==> src/rtl/lvds_rx_deserializer.sv <==
// ---------------------------------------------------------------------------
// lvds_rx_deserializer
//
// Receive side of the 7:1 LVDS pixel link. The clock lane and four data
// lanes arrive as single-ended bits sampled once per clk_in (7x pixel rate).
// The block finds the word boundary from the clock-lane pattern 1100011,
// confirms it over LOCK_COUNT consecutive words, and then decodes each
// aligned set of lane words into RGB888 plus HS/VS/DE.
//
// Parameters
//   LOCK_COUNT  consecutive good clock words needed to declare lock (2..15)
//   ERR_LIMIT   consecutive bad clock words, while locked, that drop lock (1..15)
//
// Ports
//   clk_in       in   bit-rate clock (7x pixel rate)
//   reset        in   synchronous, active-high
//   rxin_ck      in   sampled clock-lane bit
//   rxin[3:0]    in   sampled data-lane bits, lane n on bit n
//   red/green/blue out 8-bit recovered colour
//   hsync/vsync/de out recovered control bits
//   pixel_valid  out  one-cycle strobe when new pixel outputs are presented
//   locked       out  alignment established
//   err_count    out  clock-lane mismatches while locked
//
// Build option
//   LVDS_RX_ERR_CNT_EN  when defined, err_count is a saturating count of
//                       locked-state clock-word mismatches, cleared only by
//                       reset. When undefined, err_count is tied to zero.
// ---------------------------------------------------------------------------
module lvds_rx_deserializer #(
  parameter int LOCK_COUNT = 4,
  parameter int ERR_LIMIT  = 2
) (
  input  logic        clk_in,
  input  logic        reset,
  input  logic        rxin_ck,
  input  logic [3:0]  rxin,
  output logic [7:0]  red,
  output logic [7:0]  green,
  output logic [7:0]  blue,
  output logic        hsync,
  output logic        vsync,
  output logic        de,
  output logic        pixel_valid,
  output logic        locked,
  output logic [15:0] err_count
);

  localparam logic [6:0] CLK_PAT    = 7'b1100011;
  localparam logic [3:0] LOCK_N     = 4'(LOCK_COUNT);
  localparam logic [3:0] MISS_N     = 4'(ERR_LIMIT);
  localparam logic [2:0] PHASE_LAST = 3'd6;

  typedef enum logic [1:0] {
    HUNT   = 2'd0,
    VERIFY = 2'd1,
    LOCKED = 2'd2
  } state_t;

  // Lane words to pixel, packed as {de, vs, hs, b[7:0], g[7:0], r[7:0]}.
  // Lane 3 bit 6 carries a constant 0 on the wire and is not passed in.
  function automatic logic [26:0] decode_pixel(input logic [6:0] w0,
                                               input logic [6:0] w1,
                                               input logic [6:0] w2,
                                               input logic [5:0] w3);
    logic [7:0] r;
    logic [7:0] g;
    logic [7:0] b;
    r = {w3[1:0], w0[5:0]};
    g = {w3[3:2], w1[4:0], w0[6]};
    b = {w3[5:4], w2[3:0], w1[6:5]};
    return {w2[6], w2[5], w2[4], b, g, r};
  endfunction

`ifdef LVDS_RX_ERR_CNT_EN
  function automatic logic [15:0] sat_inc16(input logic [15:0] v);
    return (v == 16'hFFFF) ? v : v + 16'd1;
  endfunction
`endif

  logic [6:0]  sr_ck_p0;
  logic [6:0]  sr_ln_p0 [4];
  state_t      state;
  state_t      state_next;
  logic [2:0]  phase;
  logic [2:0]  phase_next;
  logic [3:0]  good_cnt;
  logic [3:0]  good_next;
  logic [3:0]  miss_cnt;
  logic        match;
  logic        boundary;
  logic        load_pix;
  logic        miss_evt;
  logic [26:0] pix_p1;
  logic        vld_p1;
  logic        unused_lane3_bit6;

  assign unused_lane3_bit6 = sr_ln_p0[3][6];

  // ---- stage p0: serial capture, newest bit in bit 0 ----
  always_ff @(posedge clk_in) begin
    if (reset) begin
      sr_ck_p0 <= '0;
      for (int i = 0; i < 4; i++) sr_ln_p0[i] <= '0;
    end else begin
      sr_ck_p0 <= {sr_ck_p0[5:0], rxin_ck};
      for (int i = 0; i < 4; i++) sr_ln_p0[i] <= {sr_ln_p0[i][5:0], rxin[i]};
    end
  end

  assign match    = (sr_ck_p0 == CLK_PAT);
  assign boundary = (phase == 3'd0);

  always_ff @(posedge clk_in) begin
    if (reset) begin
      state    <= HUNT;
      phase    <= 3'd0;
      good_cnt <= 4'd0;
    end else begin
      state    <= state_next;
      phase    <= phase_next;
      good_cnt <= good_next;
    end
  end

  // In HUNT the phase is parked at 0 and every cycle is a candidate
  // boundary; a match restarts the phase so the next boundary is 7 later.
  always_comb begin
    state_next = state;
    phase_next = (phase == PHASE_LAST) ? 3'd0 : phase + 3'd1;
    good_next  = good_cnt;
    load_pix   = 1'b0;
    miss_evt   = 1'b0;
    unique case (state)
      HUNT: begin
        phase_next = 3'd0;
        if (match) begin
          phase_next = 3'd1;
          good_next  = 4'd1;
          state_next = VERIFY;
        end
      end
      VERIFY: begin
        if (boundary) begin
          if (match) begin
            good_next = good_cnt + 4'd1;
            if (good_next == LOCK_N) state_next = LOCKED;
          end else begin
            state_next = HUNT;
          end
        end
      end
      LOCKED: begin
        if (boundary) begin
          if (match) begin
            load_pix = 1'b1;
          end else begin
            miss_evt = 1'b1;
            if (miss_cnt + 4'd1 == MISS_N) state_next = HUNT;
          end
        end
      end
      default: state_next = HUNT;
    endcase
  end

  // Miss counter only runs in LOCKED, so every lock starts with a clean count.
  always_ff @(posedge clk_in) begin
    if (reset || state != LOCKED) begin
      miss_cnt <= 4'd0;
    end else if (load_pix) begin
      miss_cnt <= 4'd0;
    end else if (miss_evt) begin
      miss_cnt <= miss_cnt + 4'd1;
    end
  end

  // ---- stage p1: decoded pixel register, holds across bad words ----
  always_ff @(posedge clk_in) begin
    if (reset) begin
      pix_p1 <= '0;
      vld_p1 <= 1'b0;
    end else begin
      vld_p1 <= load_pix;
      if (load_pix) begin
        pix_p1 <= decode_pixel(sr_ln_p0[0], sr_ln_p0[1], sr_ln_p0[2],
                               sr_ln_p0[3][5:0]);
      end
    end
  end

  assign red         = pix_p1[7:0];
  assign green       = pix_p1[15:8];
  assign blue        = pix_p1[23:16];
  assign hsync       = pix_p1[24];
  assign vsync       = pix_p1[25];
  assign de          = pix_p1[26];
  assign pixel_valid = vld_p1;
  assign locked      = (state == LOCKED);

`ifdef LVDS_RX_ERR_CNT_EN
  logic [15:0] err_cnt_q;

  // Survives lock loss and relock; only reset clears it.
  always_ff @(posedge clk_in) begin
    if (reset) begin
      err_cnt_q <= 16'h0000;
    end else if (miss_evt) begin
      err_cnt_q <= sat_inc16(err_cnt_q);
    end
  end

  assign err_count = err_cnt_q;
`else
  assign err_count = 16'h0000;
`endif

endmodule
==> config.mk <==
export PLATFORM = asap7
export DESIGN_NAME = lvds_rx_deserializer
export DESIGN_NICKNAME = d
export VERILOG_FILES = /design/src/rtl/lvds_rx_deserializer.sv
export SDC_FILE = /design/constraint.sdc
export NUM_CORES = 1
export LEC_CHECK = 0
export BUFFER_PORTS_ARGS = -buffer_cell BUFx2_ASAP7_75t_R
export CORE_MARGIN = 1
export CORE_UTILIZATION = 35
export CORNER = TC
export CTS_BUF_LIST = BUFx2_ASAP7_75t_R
export DETAILED_ROUTE_END_ITERATION = 10
export MAX_ROUTING_LAYER = M5
export PLACE_DENSITY = 0.57
export SLEW_MARGIN = 20
export SYNTH_ARGS = -nofsm -noshare
export SYNTH_HDL_FRONTEND = slang
export SYNTH_SLANG_ARGS = --single-unit
==> constraint.sdc <==
# times in ps, capacitances in fF
create_clock -name clk_in -period 280 [get_ports clk_in]
set_clock_uncertainty 20 [all_clocks]
set_input_delay 42 -clock clk_in [delete_from_list [all_inputs] [get_ports clk_in]]
set_output_delay 42 -clock clk_in [all_outputs]
set_load 1 [all_outputs]
# == Yosys cells after proc, flatten, opt, wreduce, memory -nomap -nowiden ==
# Memories as Yosys holds them, arrays and structs flattened.
# Index checks and enable logic that the tools add are counted.
# totals
mem_count,1
ram_bits,28
out_inout_bits,45
elab_cells,64
regBits,48
# classes
bitwise,4
eq_ne,14
muxes,28
reduce_logical,7
n_addsub,3
# memory_table
name,words,width,rd,rd_clocked_by_memory_dff,write_ports,line_no,rtl
sr_ln_p0,4,7,4,0,4,82,logic [6:0] sr_ln_p0 [4];
# ops
operator,count
$mux 7,4
$mux 2,7
$mux 4,3
$mux 1,10
$ne 2x2->1 const B,5
$add 4x1->4 const B,2
$pmux 4 s2,1
$eq 7x7->1 const B,1
$mux 3,2
$pmux 2 s3,1
$reduce_and 6->1,1
$eq 4x2->1 const B,1
$eq 4x3->1 const B,1
$ne 2x1->1 const B,2
$or 1x1->1,4
$reduce_and 4->1,1
$add 3x1->3 const B,1
$eq 3x3->1 const B,1
$logic_not 3->1,1
$ne 3x3->1 const B,1
$eq 2x1->1 const B,1
$eq 2x2->1 const B,1
$logic_not 2->1,1
$reduce_bool 2->1,1
other kinds (2),2

# == Logic depth before layout (Yosys ltp) ==
# Gate-level depths: netlist of the first run.
# logic_depth
word_depth,6
mapped_depth,7
ltp_nobuf,4

# == Least setup slack after synthesis of the first run ==
# OpenSTA, ideal clock, no wires.
# synth_path
kind,reg-to-reg
start,register phase[2]
end,register pix_p1[10] (read register of sr_ln_p0)
setup_slack_ps,8.2
n_path_buf,2
required_ps,240.1
period_less_slack_ps,271.8
stages_incl_launch_ff,7
t_arrival_ps,231.9
path_cell_list,DFFHQNx1 -> NAND3x2 -> OR3x1 -> BUFx3 -> BUFx2 -> OA211x2 -> AO21x1
# synth_via
elab_chain_len,3
# synth_lines
item,line_no,rtl
from (decl),85,logic [2:0] phase;
from (signal assigned),121,phase <= phase_next;
$logic_not 3->1,112,assign boundary = (phase == 3'd0);
$mux 1,154,if (boundary) begin
$mux 1,134,unique case (state)
to (decl),94,logic [26:0] pix_p1;
# Every way passes these cells.
# A chain may end at the register's enable or synchronous reset.

# == Worst setup path in the final report of the first run ==
# layout_path
start,register sr_ck_p0[1]
end,register pix_p1[8] (read register of sr_ln_p0)
# layout_via
elab_chain_len,4
# layout_lines
item,line_no,rtl
from (decl),81,logic [6:0] sr_ck_p0;
from (signal assigned),106,"sr_ck_p0 <= {sr_ck_p0[5:0], rxin_ck};"
$eq 7x7->1,111,assign match = (sr_ck_p0 == CLK_PAT);
$mux 1,155,if (match) begin
$mux 1,154,
$mux 1,134,
# Every way passes these cells.

==> impl_metrics.csv, run 1 <==
group,metric,value,unit
floorplan,dieWidth,13.0,um
setup_path,rr_startpoint,"sr_ck_p0[1]",
sta,slew_viol_final,0,
placed_design,placedCellCount,423,
finish,nNetsFinal,376,
setup_path,crit_end,"pix_p1[8]",
placed_design,io_buffers,35,
detailed_routing,avgViaCountPerCell,5.94,
cts,cts_tree,"built",
placed_design,globalplace.congestion,0.538,
global_routing,grt_pass1_vias,2596,
cts,cts_htree_levels,3,
detailed_routing,dr.pass1.iters,3,
placed_design,postPlaceCellArea,46.6,um2
sta,worst_slack,7.55,ps
global_routing,grt_pass1_wl,1.14,mm
pwr,p_leak,46.6,nW
finish,final_layout_size_suffix_gt1_share,36.4,%
sta,setup-tns-final,0,ps
sta,rsz0062_at_grt,"no",
synthesis,synth_ff_type,"DFFHQNx1",
cts,cts.sinks,75,
synthesis,post-synth-top-area-cell,"DFFHQNx1",
synthesis,postSynthCellCount,310,
global_routing,grt_use_m4,2.37,%
placed_design,dp_slack,9.55,ps
synthesis,async_reset_ff_share,0,%
setup_path,path_max_fanout,18,
synthesis,synthesis.area,42.5,um2
setup_path,cp-start-kind,"register",
setup_path,reg2regPathDepth,5,
finish,final_cell_area,49.2,um2
floorplan,die-area,169,um2
detailed_routing,ant_nets,0,
flow_run,maxCapViolations,0,
cts,insertion_delay,66,ps
detailed_routing,drc,0,
synthesis,synth_top_area_share,51.5,%
detailed_routing,num_vias,2697,
setup_path,rrSetupSlack,8,ps
cts,cts.clk_slew.worst_paths,40,ps
setup_path,crit_path_end_kind,"register",
detailed_routing,drt_wl_total,716,um
synthesis,yosysWarnings,1,
global_routing,grt_overflow,0,
cts,cts_root_buf,"BUFx2",
setup_path,required,326,ps
floorplan,start_util,35.9,%
sta,finalSetupViolations,0,
pwr,ir_drop,4.71,mV
sta,worstMarginPinSlew,118,ps
global_routing,grt_max_degree,39,
setup_path,criticalPathCategory,"reg2reg",
sta,fin_hold_ws,4.65,ps
outcome,status,"finished, final reports clean",
global_routing,use_m3,10.2,%
synthesis,avgSynthCellArea,0.137,um2
sta,min_period_over_period,97.3,%
setup_path,timing.rr.end,"pix_p1[8]",
floorplan,die_y,13.0,um
floorplan,rows,40,
sta,max_freq,3670,MHz
global_routing,top_usage_layer,"M2",
synthesis,synth_most_common_cell,"DFFHQNx1",
detailed_routing,drt_iter0_drc,41,
synthesis,ys_seq_elements,75,
sta,final-hold-violation-count,0,
setup_path,critPathLaunch,"sr_ck_p0[1]",
setup_path,cp_data_arrival_time,319,ps
detailed_routing,wl_per_cell,1.58,um
sta,slew_headroom,63.0,%
synthesis,synthTopCellsByArea,"DFFHQNx1, OA211x2, AO21x1",
synthesis,yosysUniqueCellTypes,28,
finish,areaGrowthSynthToFinish,15.8,%
synthesis,yosysSeqAreaShare,51.5,%
global_routing,grtUsagem2,11.9,%
finish,instances_no_fill,454,
cts,cts_buffer_depth,2,
floorplan,core_area,118,um2
cts,cts_buffers,9,
min_path,hold_path_class,"in2reg",
sta,fin_crit,272,ps
pwr,power.density,10300,nW/um2
synthesis,ys_top_cells_by_count,"DFFHQNx1, INVx1, OA211x2",
global_routing,grt_usage,6.90,%
floorplan,top_level_ports,52,
placed_design,place_hpwl,481,um
finish,antenna_cells,0,
-- layout make-up --
type,count,area [um2]
Clock buffer,9,0.656
Timing Repair Buffer,68,5.47
Sequential cell,75,21.9
Tie cell,16,0.700
Clock inverter,7,0.656
Multi-Input combinational cell,153,15.5
Fill cell,602,69.2
Tap cell,80,2.33
Inverter,46,2.03
-- repair_timing --
| item | in CTS | in global routing |
|---|---|---|
| resized for setup | 1 | 2 |
| hold buffers | 14 | 0 |
| endpoints found under the setup margin | 2 | 2 |
| endpoints found under the hold margin | 5 | 0 |
| setup buffers | 1 | 0 |
| pin swaps | 0 | 1 |
-- state kept, by name, summed over array words and instances (netlist names) --
register     cells
miss_cnt         4
pixel_valid      1
state            2
sr_ck_p0         7
good_cnt         4
pix_p1          27
phase            3
sr_ln_p0        27
-- stage by stage --
| stage | utilization (%) | total power (W) |
|---|---|---|
| floorplan | - | 0.000348 |
| global placement | 39.4 | 0.000347 |
| detailed placement | 39.4 | 0.000347 |
| CTS | 41.5 | 0.000508 |
| global route | 41.5 | 0.000519 |
| finish | 41.5 | 0.000504 |
-- critical path, stage by stage, from the launching register on --
cell      delay, ps
DFFHQNx1         61
OR3x1            36
OR4x1            49
BUFx3            40
OR3x1            33
OA211x2          35
-- power breakdown --
part / internal (W) / total, W / switching (W)
Clock: 0.0000459 / 0.000169 / 0.000123
Sequential: 0.000317 / 0.000318 / 0.00000154
Combinational: 0.00000713 / 0.0000174 / 0.0000102
-- placed cells by master, fill, tap and decap left out, types with 5 or more instances in the layout --
cell      Yosys  layout
OA211x2      32      32
OA21x2        5       5
BUFx2        27      58
NOR2x1       30      30
AO21x1       30      30
AND3x1       11      11
OR4x1         5       5
AND2x2       10      10
INVx1        45      45
DFFHQNx1     75      75
BUFx3         3      15
OR3x1        10      10
TIELOx1       1      16
-- worst min path at each step --
stage	startpoint	endpoint	slack, ps	cells after the start
2_1_floorplan	rxin_ck	sr_ck_p0[0]	28	1
3_3_place_gp	sr_ln_p0[1][4]	sr_ln_p0[1][5]	31	1
3_5_place_dp	sr_ln_p0[2][2]	sr_ln_p0[2][3]	31	1
4_1_cts	rxin_ck	sr_ck_p0[0]	3	4
5_1_grt	rxin_ck	sr_ck_p0[0]	0.6	4
6_report	rxin_ck	sr_ck_p0[0]	5	4
-- cells by family (layout without fill, tap and decap cells) --
kind of cell | count (synthesis) | count (layout) | share of synthesized area (%)
buffers and inverters | 81 | 130 | 12.0
AND/OR/NAND/NOR | 80 | 80 | 17.9
flip-flops | 75 | 75 | 51.5
AO/OA/AOI/OAI | 73 | 73 | 18.5
other | 1 | 16 | 0.103
-- per-layer routing --
metal | part of all wire [%] | wire [um] | vias up
M7 | 0 | 0 | -
M6 | 0 | 0 | 0
M5 | 3.5 | 25 | 0
M4 | 7.4 | 53 | 27
M3 | 46 | 329 | 121
M2 | 43 | 308 | 1432
M1 | - | - | 1117
No activity file was read; power rests on OpenSTA's default activity.
==> run 2, diff against run 1 <==
ABC_AREA = 1   (was default)
==> impl_metrics.csv, run 2 <==
group,metric,value,unit
placed_design,place_hpwl,499,um
cts,insertion_delay,66,ps
synthesis,synth_top_area_share,46.6,%
finish,areaGrowthSynthToFinish,15.1,%
floorplan,core_area,130,um2
sta,rsz0062_at_grt,"no",
setup_path,path_max_fanout,4,
synthesis,synth_comb_area_leader,"simple AND/OR/NAND/NOR gates",
synthesis,ys_top_cells_by_count,"DFFHQNx1, INVx1, NOR2x1",
pwr,ir_drop,3.00,mV
cts,cts_htree_levels,3,
setup_path,crit_path_end_kind,"register",
floorplan,rows,42,
setup_path,crit_slowest_cell,"DFFHQNx1",
synthesis,yosysSeqAreaShare,46.6,%
finish,final_cell_mix,"DFFHQNx1, BUFx2, INVx1, NOR2x1",
setup_path,required,310,ps
pwr,clockPowerShare,32.5,%
detailed_routing,drt_iter0_drc,45,
setup_path,cp_slowest_stage_delay,65,ps
detailed_routing,drt_wl_total,756,um
global_routing,grt_max_degree,60,
synthesis,async_reset_ff_share,0,%
floorplan,die_y,13.6,um
setup_path,cp_cell_sequence,"INVx2, BUFx3, BUFx3, NAND2x1, INVx1, NAND3x1, NAND2x1, AOI211x1",
synthesis,synth_xor_area_share,1.71,%
sta,slew_headroom,56.4,%
floorplan,start_util,35.9,%
finish,final_common_cell,"DFFHQNx1",
cts,cts_buffers,9,
floorplan,die-area,184,um2
synthesis,synth-compound-area-share,17.5,%
finish,instances_no_fill,501,
synthesis,synth_ff_type,"DFFHQNx1",
sta,min_period_over_period,96.4,%
pwr,p_comb_share,3.7,%
setup_path,cp-start-kind,"register",
detailed_routing,wl_per_cell,1.51,um
placed_design,placedCellCount,462,
synthesis,yosys.area_share.simple,23.5,%
pwr,swShare,26.3,%
detailed_routing,ant_nets,0,
finish,reg.largest.list,"pix_p1 (27), sr_ln_p0 (27), sr_ck_p0 (7)",
placed_design,globalplace.congestion,0.515,
global_routing,grt_overflow,0,
finish,fillCellCount,658,
setup_path,cp_data_arrival_time,299,ps
pwr,switchingPower,0.000132,W
sta,finalSetupViolations,0,
pwr,power.density,9280,nW/um2
synthesis,post-synth-top-area-cell,"DFFHQNx1",
finish,final_layout_size_suffix_gt1_share,28.5,%
finish,nNetsFinal,419,
pwr,p_leak,49.6,nW
sta,final-hold-violation-count,0,
detailed_routing,drc,0,
floorplan,dieWidth,13.6,um
placed_design,io_buffers,35,
detailed_routing,dr.pass1.iters,3,
cts,cts.sinks,75,
synthesis,yosysUniqueCellTypes,26,
min_path,min_path_cells,3,
sta,setup-tns-final,0,ps
setup_path,reg2regPathDepth,8,
synthesis,yosysWarnings,1,
detailed_routing,avgViaCountPerCell,5.63,
synthesis,ys_seq_elements,75,
pwr,seq_power_share,63.8,%
global_routing,grt_usage,7.06,%
synthesis,synthAdderAreaFrac,0,%
finish,antenna_cells,0,
sta,max_freq,3710,MHz
synthesis,synth_most_common_cell,"DFFHQNx1",
flow_run,maxCapViolations,0,
outcome,status,"finished, final reports clean",
detailed_routing,num_vias,2821,
floorplan,top_level_ports,52,
sta,worstMarginPinSlew,139,ps
setup_path,criticalPathCategory,"reg2reg",
synthesis,synthTopCellsByArea,"DFFHQNx1, AOI21x1, NOR2x1",
synthesis,avgSynthCellArea,0.133,um2
sta,fin_crit,270,ps
synthesis,postSynthCellCount,353,
pwr,p_int,0.000369,W
min_path,hold_path_class,"in2reg",
global_routing,grt_pass1_vias,2835,
synthesis,synthesis.area,46.9,um2
sta,slew_viol_final,0,
cts,cts.clk_slew.worst_paths,38,ps
cts,cts_root_buf,"BUFx2",
global_routing,grt_pass1_wl,1.25,mm
cts,cts_buffer_depth,2,
cts,cts_tree,"built",
run 2: cell types whose count changed after synthesis, moves of 6 or more:
| cell | delta |
|---|---|
| OA211x2 | -32 |
| AOI21x1 | +35 |
| NOR2x2 | +6 |
| NAND3x1 | +6 |
| AND3x1 | -6 |
| NOR2x1 | +9 |
| OR3x1 | +22 |
run 2: cell type report:
| class | count | area, um2 | share of cell area (%) |
|---|---|---|---|
| Clock buffer | 10 | 0.729 | 1.35 |
| Clock inverter | 6 | 0.496 | 0.918 |
| Inverter | 47 | 2.13 | 3.94 |
| Multi-Input combinational cell | 196 | 20.0 | 37.1 |
| Sequential cell | 75 | 21.9 | 40.5 |
| Tap cell | 84 | 2.45 | 4.54 |
| Tie cell | 16 | 0.700 | 1.30 |
| Timing Repair Buffer | 67 | 5.57 | 10.3 |
run 2: logic make-up (layout without fill, tap and decap cells):
logic type,Yosys count,in the layout
compound gates,79,79
xor+xnor,5,5
buf+inv,81,130
flops,75,75
other cells,1,16
simple gates,112,112
run 2: power groups by stage:
stage	Sequential (W)	Clock (W)	Combinational, W
after floorplan	0.000334	0	0.0000168
after global placement	0.000334	0	0.0000152
after detailed placement	0.000334	0	0.0000152
after CTS	0.000319	0.000168	0.0000184
after global routing	0.000320	0.000177	0.0000199
final	0.000319	0.000163	0.0000186
run 2: per-stage QoR:
stage / total power (W) / hold slack [ps] / utilization, % / instance area, um2 / setup WS, ps
after floorplan: 0.000351 / 29.0 / - / 47.5 / 28.7
after global placement: 0.000349 / 33.2 / 38.9 / 50.7 / 24.4
after detailed placement: 0.000349 / 33.7 / 38.9 / 50.7 / 24.8
after CTS: 0.000505 / 1.56 / 41.0 / 53.5 / 1.28
after global routing: 0.000516 / 6.09 / 41.4 / 54.0 / 0.437
final: 0.000501 / 12.8 / 41.4 / 54.0 / 10.2
run 2: critical path, delay by kind of cell (launching register included):
| kind | cells | cell delay [ps] |
|---|---|---|
| AO/OA/AOI/OAI | 1 | 17 |
| buffers and inverters | 4 | 84 |
| flip-flops | 1 | 65 |
| AND/OR/NAND/NOR | 3 | 66 |
run 2: repair_timing:
action	in CTS	in global routing
resized for setup	4	1
cloned	1	0
setup buffers	3	4
endpoints found under the setup margin	1	1
hold buffers	14	1
endpoints found under the hold margin	5	1
run 2: path summary, 6_finish.rpt:
check / start / end / slack [ps]
worst min register to register: sr_ln_p0[1][3] / sr_ln_p0[1][4] / 25
worst min-delay path: reset / pix_p1[9] / 13
worst max-delay path: state[0] / state[1] / 10
worst max register to register: state[0] / state[1] / 10
run 2: routing by layer:
metal  track usage, %  routed length (um)  vias to the layer above
M2               11.0                 309                     1493
M4               3.01                  53                       32
M5               1.61                  26                        0
M1                  -                   -                     1207
M3               10.8                 366                       89
M7                  -                   0                        -
M6                  -                   0                        0
==> run 3, diff against run 2 <==
CORE_MARGIN = 0.75   (was 1)
==> impl_metrics.csv, run 3 (synthesis gave the netlist of run 2 again) <==
group,metric,value,unit
pwr,p_int,0.000370,W
cts,cts.clk_slew.worst_paths,40,ps
global_routing,grt_pass1_vias,2783,
cts,cts_buffer_depth,2,
global_routing,grt_usage,7.23,%
pwr,seq_power_share,62.6,%
pwr,switchingPower,0.000140,W
detailed_routing,dr.pass1.iters,3,
floorplan,die-area,171,um2
global_routing,grt_pass1_wl,1.20,mm
finish,reg.largest.list,"pix_p1 (27), sr_ln_p0 (27), sr_ck_p0 (7)",
cts,cts_root_buf,"BUFx2",
sta,slew_headroom,55.3,%
global_routing,grt_max_degree,60,
setup_path,path_max_fanout,12,
setup_path,cp_data_arrival_time,295,ps
min_path,min_path_cells,4,
detailed_routing,dr_wl_m3,344,um
cts,cts.sinks,75,
sta,fin_hold_ws,13.8,ps
cts,cts_buffers,9,
placed_design,globalplace.congestion,0.544,
setup_path,reg2regPathDepth,7,
cts,cts_htree_levels,3,
sta,slew_viol_final,0,
cts,insertion_delay,67,ps
min_path,min_to,"pixel_valid",
finish,postLayoutCoreUtil,41.1,%
sta,finalSetupViolations,0,
flow_run,maxCapViolations,0,
detailed_routing,ant_nets,0,
floorplan,start_util,35.8,%
finish,nNetsFinal,417,
detailed_routing,m2_length,305,um
setup_path,critPathLaunch,"phase[0]",
setup_path,cp_slowest_stage_delay,76,ps
pwr,p_comb_share,3.7,%
detailed_routing,drt_iter0_drc,34,
sta,final-hold-violation-count,0,
detailed_routing,num_vias,2840,
sta,min_period_over_period,95.0,%
finish,final_common_cell,"DFFHQNx1",
setup_path,cp_top_family,"flip-flops",
placed_design,io_buffers,35,
pwr,p_leak,48.4,nW
pwr,power.density,9480,nW/um2
sta,rsz0062_at_grt,"no",
detailed_routing,wl_m4,39,um
pwr,ir_drop,2.61,mV
pwr,swShare,27.4,%
detailed_routing,avgViaCountPerCell,5.69,
detailed_routing,drc,0,
finish,areaGrowthSynthToFinish,14.8,%
floorplan,die_y,13.1,um
detailed_routing,drt_wl_total,720,um
setup_path,criticalPathCategory,"reg2reg",
sta,fin_crit,266,ps
outcome,status,"finished, final reports clean",
floorplan,top_level_ports,52,
finish,final_cell_area,53.8,um2
setup_path,crit_path_end_kind,"register",
sta,setup-tns-final,0,ps
detailed_routing,top_layer,"M5",
setup_path,cp_common_cell,"NOR2x2",
sta,max_freq,3760,MHz
setup_path,crit_buf_inv,2,
floorplan,core_area,131,um2
sta,worst_slack,14.1,ps
sta,worstMarginPinSlew,143,ps
setup_path,cp_cell_sequence,"NAND2x2, NOR2x2, INVx2, NOR2x2, BUFx3, AO21x1, AOI21x1",
detailed_routing,wl_per_cell,1.44,um
placed_design,dp_slack,23.5,ps
pwr,clockPowerShare,33.8,%
setup_path,crit_slowest_cell,"DFFHQNx1",
floorplan,rows,42,
placed_design,postPlaceCellArea,50.8,um2
setup_path,rr_startpoint,"phase[0]",
placed_design,place_hpwl,487,um
floorplan,dieWidth,13.1,um
global_routing,grt_overflow,0,
setup_path,required,309,ps
setup_path,cp-start-kind,"register",
setup_path,rrSetupSlack,14,ps
cts,cts_tree,"built",
finish,antenna_cells,0,
finish,final_layout_size_suffix_gt1_share,28.2,%
finish,final_cell_mix,"DFFHQNx1, BUFx2, INVx1, NOR2x1",
min_path,min_from,"reset",
setup_path,timing.rr.end,"pix_p1[4]",
min_path,hold_path_class,"in2reg",
-- run 3: changes by cell type in the layout (fill, tap and decap cells not counted) --
cell,delta
INVx5,+2
BUFx6f,-1
BUFx4f,+1
BUFx4,-1
INVx6,-1
INVx3,+1
INVx4,-1
BUFx3,-2
BUFx12f,-1
CKINVDCx6p67,+1
BUFx2,+1
INVx2,-1
-- run 3: tightest hold or removal path, stage by stage --
cell and delay [ps]:
BUFx2 13, BUFx2 18, INVx1 22, AND3x1 24
-- run 3: through the flow --
step / total power [W] / std cells
finish: 0.000510 / 499
global route: 0.000526 / 499
CTS: 0.000515 / 495
detailed placement: 0.000349 / 463
global placement: 0.000349 / 463
floorplan: 0.000351 / 368
-- run 3: area by class of cell --
| type | instances | area, um2 |
|---|---|---|
| Timing Repair Buffer | 65 | 5.15 |
| Multi-Input combinational cell | 196 | 20.0 |
| Fill cell | 646 | 77.2 |
| Clock buffer | 9 | 0.656 |
| Tie cell | 16 | 0.700 |
| Sequential cell | 75 | 21.9 |
| Clock inverter | 7 | 0.860 |
| Tap cell | 84 | 2.45 |
| Inverter | 47 | 2.13 |
-- run 3: power by group through the flow --
stage	logic, W	clock network (W)	registers (W)
after floorplan	0.0000168	0	0.000334
after global placement	0.0000151	0	0.000334
after detailed placement	0.0000151	0	0.000334
after CTS	0.0000183	0.000177	0.000319
after global routing	0.0000201	0.000187	0.000320
final	0.0000188	0.000172	0.000319
-- run 3: worst max-delay path by stage --
stage                        to  depth (start not counted)
floorplan            pix_p1[16]                          8
global placement    good_cnt[2]                          6
detailed placement    pix_p1[7]                          8
CTS                  pix_p1[12]                          8
global route          pix_p1[1]                          8
finish                pix_p1[4]                          7
-- run 3: layer usage --
metal	track usage, %	vias up
M5	1.97	0
M3	11.0	84
M2	11.9	1514
M1	-	1203
M6	-	0
M7	-	-
M4	2.18	39
-- run 3: what timing repair did --
item | 4_1_cts | 5_1_grt
hold endpoints to repair | 6 | 2
hold buffers | 14 | 2
pin swaps | 1 | 2
setup buffers | 3 | 2
gates cloned | 0 | 0
setup endpoints to repair | 1 | 3
gates resized for setup | 1 | 1
